### src/rtl/fb_write_arbiter.sv
// fb_write_arbiter
// This block arbitrates two pixel writers into the single VGA frame-buffer write port.
// Requester 0 is the board drawer and requester 1 is the cursor/overlay drawer.
//   - Round-robin grant with a one-cycle arbitration bubble from IDLE.
//   - When one requester releases its grant, the other valid requester takes over with no bubble.
//   - A grant is limited to MAX_BURST beats.
//   - Each accepted beat appears on the registered write port exactly one cycle later.
// Optional feature: define FBWA_ADDR_CHECK_EN to drop beats whose address is >= MEM_SIZE
// and to count those beats in drop_cnt. Without the macro, drop_cnt reads as zero.
module fb_write_arbiter #(
  parameter logic [15:0] MEM_SIZE  = 16'd19200,
  parameter int unsigned MAX_BURST = 16
) (
  input  logic        clk,
  input  logic        rst,
  input  logic        r0_valid,
  input  logic [14:0] r0_addr,
  input  logic [23:0] r0_data,
  output logic        r0_ready,
  input  logic        r1_valid,
  input  logic [14:0] r1_addr,
  input  logic [23:0] r1_data,
  output logic        r1_ready,
  output logic [14:0] wr_addr,
  output logic [23:0] wr_data,
  output logic        wr_en,
  output logic [1:0]  owner,
  output logic [15:0] drop_cnt
);

  // The state encoding equals the owner encoding, so owner is the state register itself.
  typedef enum logic [1:0] {
    IDLE   = 2'b00,
    GRANT0 = 2'b01,
    GRANT1 = 2'b10
  } state_t;

  localparam logic [7:0] MAX_BURST_C = 8'(MAX_BURST);

  // Reject parameter values the datapath cannot represent.
  if ((MAX_BURST < 1) || (MAX_BURST > 255)) begin : g_bad_burst
    $error("fb_write_arbiter: MAX_BURST must be in 1..255");
  end
  if ((MEM_SIZE == 16'd0) || (MEM_SIZE > 16'd32768)) begin : g_bad_mem
    $error("fb_write_arbiter: MEM_SIZE must be in 1..32768 for a 15-bit address");
  end

  state_t      state_r;
  state_t      state_next_s;
  logic        last_owner_r;       // 0: requester 0 was served last, 1: requester 1
  logic        last_owner_next_s;
  logic [7:0]  beat_cnt_r;
  logic        beat_last_s;
  logic        grant_entry_s;
  logic        accept_s;
  logic [14:0] sel_addr_s;
  logic [23:0] sel_data_s;
  logic        in_range_s;
  logic        forward_s;
  logic        wr_en_r;
  logic [14:0] wr_addr_r;
  logic [23:0] wr_data_r;

  assign owner   = state_r;
  assign wr_en   = wr_en_r;
  assign wr_addr = wr_addr_r;
  assign wr_data = wr_data_r;

  // The beat being accepted now is the last one this grant may take.
  assign beat_last_s   = ((beat_cnt_r + 8'd1) == MAX_BURST_C);
  // Entering any grant state, including a direct handoff, starts a fresh burst count.
  assign grant_entry_s = (state_next_s != state_r) && (state_next_s != IDLE);

  // State register and round-robin history.
  always_ff @(posedge clk or posedge rst) begin
    if (rst) begin
      state_r      <= IDLE;
      last_owner_r <= 1'b1;
    end else begin
      state_r      <= state_next_s;
      last_owner_r <= last_owner_next_s;
    end
  end

  // Next-state logic: arbitrate from IDLE, and release a grant on a dropped valid or on burst end.
  always_comb begin
    state_next_s      = state_r;
    last_owner_next_s = last_owner_r;
    case (state_r)
      IDLE: begin
        if (r0_valid && r1_valid) begin
          state_next_s = last_owner_r ? GRANT0 : GRANT1;
        end else if (r0_valid) begin
          state_next_s = GRANT0;
        end else if (r1_valid) begin
          state_next_s = GRANT1;
        end else begin
          state_next_s = IDLE;
        end
      end
      GRANT0: begin
        if (!r0_valid || beat_last_s) begin
          last_owner_next_s = 1'b0;
          state_next_s      = r1_valid ? GRANT1 : IDLE;
        end else begin
          state_next_s = GRANT0;
        end
      end
      GRANT1: begin
        if (!r1_valid || beat_last_s) begin
          last_owner_next_s = 1'b1;
          state_next_s      = r0_valid ? GRANT0 : IDLE;
        end else begin
          state_next_s = GRANT1;
        end
      end
      default: begin
        state_next_s = IDLE;
      end
    endcase
  end

  // Output decode: ready and the write mux depend only on the state, so at most one ready can be high.
  always_comb begin
    r0_ready   = 1'b0;
    r1_ready   = 1'b0;
    accept_s   = 1'b0;
    sel_addr_s = 15'd0;
    sel_data_s = 24'd0;
    case (state_r)
      GRANT0: begin
        r0_ready   = 1'b1;
        accept_s   = r0_valid;
        sel_addr_s = r0_addr;
        sel_data_s = r0_data;
      end
      GRANT1: begin
        r1_ready   = 1'b1;
        accept_s   = r1_valid;
        sel_addr_s = r1_addr;
        sel_data_s = r1_data;
      end
      default: begin
        r0_ready   = 1'b0;
        r1_ready   = 1'b0;
        accept_s   = 1'b0;
        sel_addr_s = 15'd0;
        sel_data_s = 24'd0;
      end
    endcase
  end

  // Beat counter for the grant currently held.
  always_ff @(posedge clk or posedge rst) begin
    if (rst) begin
      beat_cnt_r <= 8'd0;
    end else if (grant_entry_s) begin
      beat_cnt_r <= 8'd0;
    end else if (accept_s) begin
      beat_cnt_r <= beat_cnt_r + 8'd1;
    end else begin
      beat_cnt_r <= beat_cnt_r;
    end
  end

`ifdef FBWA_ADDR_CHECK_EN
  logic [15:0] drop_cnt_r;

  assign in_range_s = ({1'b0, sel_addr_s} < MEM_SIZE);
  assign drop_cnt   = drop_cnt_r;

  // Count consumed out-of-range beats, saturating at the counter maximum.
  always_ff @(posedge clk or posedge rst) begin
    if (rst) begin
      drop_cnt_r <= 16'd0;
    end else if (accept_s && !in_range_s && (drop_cnt_r != 16'hFFFF)) begin
      drop_cnt_r <= drop_cnt_r + 16'd1;
    end else begin
      drop_cnt_r <= drop_cnt_r;
    end
  end
`else
  assign in_range_s = 1'b1;
  assign drop_cnt   = 16'd0;
`endif

  // A beat is still consumed when it is dropped; only in-range beats reach the memory.
  assign forward_s = accept_s && in_range_s;

  // Registered write port: strobe one cycle after acceptance, address/data held between writes.
  always_ff @(posedge clk or posedge rst) begin
    if (rst) begin
      wr_en_r   <= 1'b0;
      wr_addr_r <= 15'd0;
      wr_data_r <= 24'd0;
    end else if (forward_s) begin
      wr_en_r   <= 1'b1;
      wr_addr_r <= sel_addr_s;
      wr_data_r <= sel_data_s;
    end else begin
      wr_en_r   <= 1'b0;
      wr_addr_r <= wr_addr_r;
      wr_data_r <= wr_data_r;
    end
  end

endmodule

### config.mk
export PLATFORM = asap7
export DESIGN_NAME = fb_write_arbiter
export DESIGN_NICKNAME = d
export VERILOG_FILES = /design/src/rtl/fb_write_arbiter.sv
export SDC_FILE = /design/constraint.sdc
export NUM_CORES = 1
export LEC_CHECK = 0
export BUFFER_PORTS_ARGS = -buffer_cell BUFx2_ASAP7_75t_R
export CAP_MARGIN = 10
export CELL_PAD_IN_SITES_DETAIL_PLACEMENT = 0
export CELL_PAD_IN_SITES_GLOBAL_PLACEMENT = 1
export CORE_MARGIN = 1
export CORE_UTILIZATION = 40
export CORNER = TC
export CTS_CLUSTER_SIZE = 8
export DETAILED_ROUTE_END_ITERATION = 6
export PLACE_DENSITY = 0.92
export SLEW_MARGIN = 20
export SYNTH_ARGS = -nofsm -noshare
export SYNTH_HDL_FRONTEND = slang
export SYNTH_SLANG_ARGS = --single-unit
### constraint.sdc
# times in ps, capacitances in fF
create_clock -name clk -period 820 [get_ports clk]
set_clock_uncertainty 20 [all_clocks]
set_input_delay 164 -clock clk [delete_from_list [all_inputs] [get_ports clk]]
set_output_delay 164 -clock clk [all_outputs]
set_load 2 [all_outputs]
# Word level (Yosys, flattened, before mapping)
# Index checks and enable logic that the tools add are counted.
# totals
input_bits,82
regBits,51
# classes
n_reduce_logical,11
mux,19
add_sub_neg,1
n_eq_ne,6
# op_table
operator,count
one-hot mux 24 bit (2 select lines),1
one-hot mux 15 bit (2 select lines),1
two-way mux 8 bit,2
two-way mux 2 bit,6
"adder 8 x 1 -> 8 bit, second input constant",1
"== test 8 x 5 -> 1 bit, second input constant",1
two-way mux 1 bit,6
one-hot mux 2 bit (3 select lines),1
nonzero test 2 bit,3
"!= test 2 bit, second input constant",2
one-hot mux 1 bit (2 select lines),2
AND reduction 3 bit,1
"== test 2 x 1 -> 1 bit, second input constant",1
"== test 2 bit, second input constant",1
logical AND 1 bit,2
logical NOT 1 bit,2
logical NOT 2 bit,1
logical OR 1 bit,2
!= test 2 bit,1

# Longest topological paths before layout
# Gate-level depths: netlist of the first run.
# depth
ltp_word,8
depth_mapped,8
depth_no_buf,6

# Least setup slack after synthesis of the first run
# OpenSTA, ideal clock, no wires.
# synth_path
path_kind,input to register
start,in r1_valid
end,"reg wr_addr_r[0], in the netlist wr_addr[0]"
n_path_buf,3
required_ps,781.2
path_stages,6
setup_slack_ps,463.9
arrival_ps,317.3
setup_ps,18.8
path_cell_list,BUFx2 -> AOI22x1 -> BUFx3 -> INVx2 -> BUFx2 -> OA21x2
# synth_between
elab_chain_len,1
# synth_rtl
item,line_no,text
start: declaration,20,"input logic r1_valid,"
one-hot mux 1 bit (2 select lines),130,case (state_r)
end signal: assignment,198,wr_addr_r <= sel_addr_s;
end signal: assignment,202,wr_addr_r <= wr_addr_r;
end: declaration,61,logic [14:0] wr_addr_r;
# Every way passes these cells.
# A chain may end at the register's enable or synchronous reset.

# Worst setup path after layout of the first run
# layout_path
start,"reg state_r[0], in the netlist owner[0]"
end,reg beat_cnt_r[0]
# layout_between
elab_chain_len,5
# layout_rtl
item,line_no,text
start: declaration,48,state_t state_r;
start signal: assignment,80,state_r <= state_next_s;
"== test 2 bit, or another cell as far along","89, 130",
one-hot mux 2 bit (3 select lines),89,case (state_r)
!= test 2 bit / nonzero test 2 bit (equally long branches),72,assign grant_entry_s = (state_next_s != state_r) && (state_next_s != IDLE);
logical AND 1 bit,72,
two-way mux 8 bit / nonzero test 2 bit (equally long branches),-,
end signal: assignment,160,beat_cnt_r <= beat_cnt_r + 8'd1;
end signal: assignment,162,beat_cnt_r <= beat_cnt_r;
end: declaration,52,logic [7:0] beat_cnt_r;
# Parallel ways exist; a longest one is shown, timed or not.

==> impl_metrics.prom, run 1 <==
# TYPE chip_impl_metric gauge
chip_impl_metric{name="share_of_the_clock_period_used_by_the_worst_path",unit=""} 0.604
chip_impl_metric{name="cts_sinks",unit=""} 51
chip_impl_metric{name="arrival",unit="ps"} 521
chip_impl_metric{name="utilization",unit=""} 0.535
chip_impl_metric{name="timing.final.ws_setup",unit="ps"} 325
chip_impl_metric{name="worstPathMaxFanout",unit=""} 50
chip_impl_metric{name="num_antenna_cells",unit=""} 0
chip_impl_metric{name="timing.final.hold_violations",unit=""} 0
chip_impl_metric{name="fmax",unit="GHz"} 2.02
chip_impl_metric{name="core-area",unit="um2"} 96.1
chip_impl_metric{name="core.rowCount",unit=""} 36
chip_impl_metric{name="drt-pass1-iter-count",unit=""} 4
chip_impl_metric{name="finalWorstPathRequiredPeriod",unit="ps"} 495
chip_impl_metric{name="timing.setup.tns",unit="ps"} 0
chip_impl_metric{name="worst_supply_voltage_drop_on_vdd",unit="mV"} 1.49
chip_impl_info{name="status",value="complete, no violations"} 1
chip_impl_metric{name="synth.yosys.seq_area_share",unit=""} 0.489
chip_impl_metric{name="reported_leakage_power",unit="uW"} 0.0310
chip_impl_metric{name="htreeDepth",unit=""} 2
chip_impl_metric{name="nets",unit=""} 509
chip_impl_metric{name="first_global_vias",unit=""} 3033
chip_impl_metric{name="fp.dieArea",unit="um2"} 143
chip_impl_metric{name="drc",unit=""} 0
chip_impl_metric{name="gp_congestion",unit=""} 0.536
chip_impl_metric{name="synthCells",unit=""} 269
chip_impl_metric{name="setup_viols_final",unit=""} 0
chip_impl_metric{name="synth_cell_type_count",unit=""} 26
chip_impl_metric{name="grt_first_pass_wirelength",unit="um"} 1390
chip_impl_metric{name="cts_max_path_buffers",unit=""} 2
chip_impl_metric{name="drt-total-wl",unit="um"} 896
chip_impl_info{name="worst_hold_path_type",value="flip-flop to flip-flop"} 1
chip_impl_info{name="rsz0062_at_grt",value="false"} 1
chip_impl_metric{name="timing_worst_slew_pin_value",unit="ps"} 224
chip_impl_metric{name="synth.avg_cell_area",unit="um2"} 0.147
chip_impl_metric{name="wl_per_cell",unit="um"} 1.79
chip_impl_metric{name="place.port_buffers",unit=""} 125
chip_impl_metric{name="m3_wirelength",unit="um"} 383
chip_impl_metric{name="post-cts-setup-buffers",unit=""} 0
chip_impl_metric{name="drt-m2-wl",unit="um"} 299
chip_impl_metric{name="cts-buffers-inserted",unit=""} 5
chip_impl_metric{name="post_cts.resized_instances",unit=""} 0
chip_impl_metric{name="dr_total_vias",unit=""} 3154
chip_impl_info{name="synth_area_leader_cell",value="DFFASRHQNx1"} 1
chip_impl_info{name="highest_signal_layer_in_the_routed_design",value="M5"} 1
chip_impl_metric{name="postCtsHoldBufs",unit=""} 0
chip_impl_metric{name="final_max_slew_viol_count",unit=""} 0
chip_impl_info{name="critical_path_endpoint_category",value="flip-flop"} 1
chip_impl_metric{name="clkSlewWorstSetupHoldPaths",unit="ps"} 47
chip_impl_metric{name="worst_rel_slew_slack",unit=""} 0.300
chip_impl_metric{name="post-dp-hpwl",unit="um"} 691
chip_impl_info{name="tritoncts",value="built"} 1
chip_impl_metric{name="yosysTopAreaCellShare",unit=""} 0.489
chip_impl_metric{name="global_route.usage.total",unit=""} 0.0754
chip_impl_info{name="synth.top_cells.by_area",value="DFFASRHQNx1 (49%), AO221x1 (14%), OA21x2 (10%)"} 1
chip_impl_metric{name="route.antenna.remaining_nets",unit=""} 0
chip_impl_metric{name="initial_utilization",unit=""} 0.412
chip_impl_metric{name="source_to_sink_clock_delay_at_the_later_pin_of_the_worst_skew_pair",unit="ps"} 59
chip_impl_metric{name="crit_required",unit="ps"} 846
chip_impl_metric{name="maximum_number_of_pins_on_one_net_before_global_route_repair",unit=""} 52
chip_impl_metric{name="power-per-cell-area",unit="nW/um2"} 5780
chip_impl_metric{name="dpl_worst_slack",unit="ps"} 332
chip_impl_metric{name="die_w",unit="um"} 11.9
chip_impl_metric{name="post_synthesis_cell_area",unit="um2"} 39.5
chip_impl_info{name="classification_of_the_worst_setup_path",value="flip-flop to flip-flop"} 1
chip_impl_info{name="clock-root-buffer",value="BUFx2"} 1
chip_impl_metric{name="detail_route.vias_per_cell",unit=""} 6.31
chip_impl_metric{name="initialDrtViolationCount",unit=""} 117
chip_impl_metric{name="syn2layout_area_growth",unit="%"} 29.9
chip_impl_metric{name="design.portCount",unit=""} 142
chip_impl_metric{name="dr_wl_m4",unit="um"} 140
chip_impl_metric{name="gr-total-overflow",unit=""} 0
chip_impl_metric{name="post_route_cells_drive_above_1_share",unit=""} 0.446
chip_impl_metric{name="drv.max_cap_violation_count",unit=""} 0
chip_impl_metric{name="synthesis.yosys.warnings",unit=""} 1
chip_impl_info{name="start_kind",value="flip-flop"} 1
chip_impl_metric{name="die_h",unit="um"} 11.9
chip_impl_metric{name="synth-seq-cells",unit=""} 51
## cell usage after synthesis
| master | instances |
|---|---|
| BUFx2 | 33 |
| OA211x2 | 3 |
| AND2x2 | 5 |
| NAND2x1 | 4 |
| OR2x2 | 1 |
| AND3x1 | 8 |
| AO221x1 | 39 |
| OR4x2 | 2 |
| OA21x2 | 40 |
| INVx1 | 46 |
| AO32x1 | 1 |
| NOR2x1 | 3 |
| OAI21x1 | 6 |
| AO31x2 | 1 |
| DFFASRHQNx1 | 51 |
| OR3x1 | 4 |
| XNOR2x2 | 1 |
| AO21x1 | 4 |
| TIELOx1 | 1 |
| AOI22x1 | 2 |
| BUFx3 | 4 |
| TIEHIx1 | 1 |
| BUFx6f | 3 |
| INVx2 | 2 |
| OR3x2 | 1 |
| OR4x1 | 3 |
## stage by stage
step                      hold slack [ps]  total power, uW  instances  instance area, um2
after floorplan                      52.7              224        334                42.4
after global placement               51.8              265        492                50.5
after detailed placement             51.8              267        492                50.5
after CTS                            49.1              298        500                51.4
after global routing                 49.5              308        500                51.4
final                                48.5              297        500                51.4
## cells in the final DEF (no fill, tap or decap), types with 2 or more instances in the layout
cell type    synthesis  final
AND2x2               5      5
AND3x1               8      8
AO21x1               4      4
AO221x1             39     39
AOI22x1              2      2
BUFx2               33    130
DFFASRHQNx1         51     51
INVx1               46     45
INVx2                2      3
NAND2x1              4      4
NOR2x1               3      3
OA211x2              3      3
OA21x2              40     40
OAI21x1              6      6
OR3x1                4      4
OR4x1                3      3
OR4x2                2      2
TIEHIx1              1     51
TIELOx1              1     16
## area by class of cell
cell class	instances	area (um2)
Fill cell	520	44.7
Sequential cell	51	19.3
Multi-Input combinational cell	128	14.8
Timing Repair Buffer	126	9.20
Tie cell	67	2.93
Inverter	48	2.14
Tap cell	72	2.10
Clock inverter	3	0.481
Clock buffer	5	0.365
## sequential cells by signal, summed over array words and instances (netlist names)
| signal | flops |
|---|---|
| beat_cnt_r | 8 |
| owner | 2 |
| wr_addr | 15 |
| wr_data | 24 |
| wr_en | 1 |
| last_owner_r | 1 |
## path summary, 6_finish.rpt
path	start	end	slack, ps	depth (start not counted)
worst max-delay path	owner[0]$_DFF_PP0_	beat_cnt_r[0]$_DFFE_PP0P_	325	7
worst min-delay path	wr_data[16]$_DFFE_PP0P_	wr_data[16]$_DFFE_PP0P_	48	2
worst max register to register	owner[0]$_DFF_PP0_	beat_cnt_r[0]$_DFFE_PP0P_	325	7
worst min register to register	wr_data[16]$_DFFE_PP0P_	wr_data[16]$_DFFE_PP0P_	48	2
max in group asynchronous	rst	last_owner_r$_DFFE_PP1P_	568	2
min in group asynchronous	rst	wr_data[7]$_DFFE_PP0P_	126	2
## layer usage
layer,GRT usage,up-vias
M1,-,1170
M2,0.168,1631
M3,0.141,267
M4,0.0368,86
M5,0.0283,0
M6,0,0
M7,0,-
## logic make-up (layout without fill, tap and decap cells)
kind of cell    Yosys count  after routing  synth area share
simple gates             31             31            0.0715
flops                    51             51             0.489
xor+xnor                  1              1           0.00406
buf+inv                  88            182             0.135
other cells               2             67           0.00221
compound gates           96             96             0.299
## critical path: stages (launching register included)
cell and delay (ps):
DFFASRHQNx1 98, INVx2 24, AND2x2 77, AOI22x1 25, BUFx3 59, INVx2 99, XNOR2x2 50, AND2x2 20
## report_power, final
part / switching (uW) / internal [uW]
registers: 11.0 / 110
clock network: 25.1 / 8.41
logic: 71.7 / 70.2
total: 108 / 189
Note: power is estimated with default switching activity, not from simulation.
==> run 2: changes to the inputs <==
- CORE_UTILIZATION: 40 -> 37
- PLACE_DENSITY: 0.92 -> 0.87
- clock period: 820 -> 510 ps (I/O delays scaled with it)
==> run 2 against run 1 <==
  * Sequential share of layout area fell by 0.085 points
  * Die area rose by 6.7%
  * Via count rose by 0.63%
  * Critical path depth fell by 3
  * Clock power rose by 72%
  * Wire length rose by 2.6%
  * Highest routed layer unchanged
==> impl_metrics.prom, run 2 (synthesis results as in run 1) <==
# TYPE chip_impl_metric gauge
chip_impl_metric{name="cts_max_path_buffers",unit=""} 2
chip_impl_metric{name="timing_worst_slew_pin_value",unit="ps"} 165
chip_impl_metric{name="drt-total-wl",unit="um"} 919
chip_impl_metric{name="max_ffs_per_register",unit=""} 24
chip_impl_metric{name="timing.setup.tns",unit="ps"} 0
chip_impl_metric{name="power-per-cell-area",unit="nW/um2"} 9370
chip_impl_metric{name="dpl.cell_count",unit=""} 496
chip_impl_info{name="rsz0062_at_grt",value="false"} 1
chip_impl_info{name="classification_of_the_worst_setup_path",value="flip-flop to output pin"} 1
chip_impl_metric{name="worst_supply_voltage_drop_on_vdd",unit="mV"} 2.95
chip_impl_metric{name="setup_viols_final",unit=""} 0
chip_impl_info{name="worst_hold_path_type",value="primary input to async pin"} 1
chip_impl_info{name="reg2reg_from",value="owner[1]$_DFF_PP0_"} 1
chip_impl_metric{name="num_antenna_cells",unit=""} 0
chip_impl_metric{name="htreeDepth",unit=""} 2
chip_impl_metric{name="die_w",unit="um"} 12.3
chip_impl_info{name="worst_setup_path_startpoint",value="owner[0]$_DFF_PP0_"} 1
chip_impl_metric{name="design.portCount",unit=""} 142
chip_impl_info{name="layout_common_cells",value="BUFx2 (131), DFFASRHQNx1 (51), TIEHIx1 (51), INVx1 (45), OA21x2 (40)"} 1
chip_impl_metric{name="utilization",unit=""} 0.502
chip_impl_metric{name="core.rowCount",unit=""} 37
chip_impl_metric{name="maximum_number_of_pins_on_one_net_before_global_route_repair",unit=""} 50
chip_impl_metric{name="drv.max_cap_violation_count",unit=""} 0
chip_impl_metric{name="postCtsHoldBufs",unit=""} 0
chip_impl_metric{name="reported_leakage_power",unit="uW"} 0.0314
chip_impl_metric{name="worstPathMaxFanout",unit=""} 22
chip_impl_metric{name="post-cts-setup-buffers",unit=""} 0
chip_impl_metric{name="instances_no_fill",unit=""} 504
chip_impl_info{name="clock-root-buffer",value="BUFx2"} 1
chip_impl_metric{name="wl_per_cell",unit="um"} 1.82
chip_impl_metric{name="drt-pass1-iter-count",unit=""} 4
chip_impl_metric{name="source_to_sink_clock_delay_at_the_later_pin_of_the_worst_skew_pair",unit="ps"} 56
chip_impl_info{name="tritoncts",value="built"} 1
chip_impl_metric{name="crit_required",unit="ps"} 388
chip_impl_metric{name="route.antenna.remaining_nets",unit=""} 0
chip_impl_metric{name="timing.final.hold_violations",unit=""} 0
chip_impl_metric{name="die_h",unit="um"} 12.3
chip_impl_metric{name="final_max_slew_viol_count",unit=""} 0
chip_impl_metric{name="cts-buffers-inserted",unit=""} 5
chip_impl_metric{name="n_fill_cell",unit=""} 588
chip_impl_info{name="status",value="complete, no violations"} 1
chip_impl_metric{name="first_global_vias",unit=""} 3222
chip_impl_metric{name="fp.dieArea",unit="um2"} 152
chip_impl_metric{name="share_of_the_clock_period_used_by_the_worst_path",unit=""} 0.870
chip_impl_metric{name="detail_route.vias_per_cell",unit=""} 6.30
chip_impl_metric{name="finalWorstPathRequiredPeriod",unit="ps"} 444
chip_impl_metric{name="core-area",unit="um2"} 102
chip_impl_metric{name="arrival",unit="ps"} 322
chip_impl_metric{name="drc",unit=""} 0
chip_impl_metric{name="place.port_buffers",unit=""} 125
chip_impl_metric{name="post_route_cells_drive_above_1_share",unit=""} 0.449
chip_impl_metric{name="dr_total_vias",unit=""} 3174
chip_impl_metric{name="gr-total-overflow",unit=""} 0
chip_impl_metric{name="fmax",unit="GHz"} 2.25
chip_impl_metric{name="nets",unit=""} 511
chip_impl_metric{name="cts_sinks",unit=""} 51
chip_impl_metric{name="initial_utilization",unit=""} 0.386
chip_impl_metric{name="regArea",unit="um2"} 19.3
chip_impl_info{name="start_kind",value="flip-flop"} 1
chip_impl_metric{name="clkSlewWorstSetupHoldPaths",unit="ps"} 45
chip_impl_metric{name="grt_first_pass_wirelength",unit="um"} 1470
chip_impl_metric{name="syn2layout_area_growth",unit="%"} 30.2
chip_impl_metric{name="worst_rel_slew_slack",unit=""} 0.483
chip_impl_info{name="critical_path_endpoint_category",value="output pin"} 1
chip_impl_metric{name="global_route.usage.total",unit=""} 0.0735
chip_impl_metric{name="post-dp-hpwl",unit="um"} 675
chip_impl_metric{name="gp_congestion",unit=""} 0.522
chip_impl_metric{name="initialDrtViolationCount",unit=""} 92
chip_impl_info{name="layout_commonest_cell",value="BUFx2"} 1
chip_impl_metric{name="footprint_of_the_multi_input_gates",unit="um2"} 14.8
chip_impl_metric{name="post_cts.resized_instances",unit=""} 0
[run 2: cell count changes in the layout (fill, tap and decap cells not counted), sizes merged]
cell / change
CKINVDC: -1
BUF: +4
INV: -1
[run 2: report_power, final]
group          internal [uW]  switching, uW
clock network           21.2           36.5
logic                    114            116
registers                177           17.5
total                    312            170
[run 2: cell type report]
| type | count | area share |
|---|---|---|
| clock inverter | 1 | 0.00170 |
| tap | 74 | 0.0419 |
| sequential | 51 | 0.376 |
| multi-input combinational | 128 | 0.288 |
| timing repair buffer | 128 | 0.182 |
| tie | 67 | 0.0569 |
| clock buffer | 7 | 0.0125 |
| inverter | 48 | 0.0416 |
[run 2: final timing paths]
path	to	slack [ps]	depth (start not counted)
min	wr_data[14]$_DFFE_PP0P_	40	2
max reg2reg	beat_cnt_r[0]$_DFFE_PP0P_	91	6
min reg2reg	wr_data[2]$_DFFE_PP0P_	49	2
min in group clk	owner[1]$_DFF_PP0_	48	2
max	r0_ready	66	4
max in group asynchronous	wr_data[5]$_DFFE_PP0P_	327	3
[run 2: worst max-delay path, cell delays in order, from the launching register on]
cell	delay [ps]
DFFASRHQNx1	97
INVx2	24
AND2x2	52
BUFx3	51
BUFx2	31
[run 2: layer usage]
| layer | wire, um | GRT usage |
|---|---|---|
| M7 | 0 | 0 |
| M6 | 0 | 0 |
| M3 | 410 | 0.141 |
| M5 | 75 | 0.0309 |
| M4 | 108 | 0.0315 |
| M2 | 325 | 0.159 |
[run 2: stage by stage]
stage,hold slack [ps],total power [uW],area [um2],setup WS [ps]
2_1_floorplan,52.7,360,42.4,181
6_report,40.1,482,51.5,66.1
4_1_cts,40.6,487,51.5,65.8
5_1_grt,40.7,503,51.5,53.0
3_5_place_dp,51.9,430,50.7,95.7
3_3_place_gp,51.8,429,50.7,105
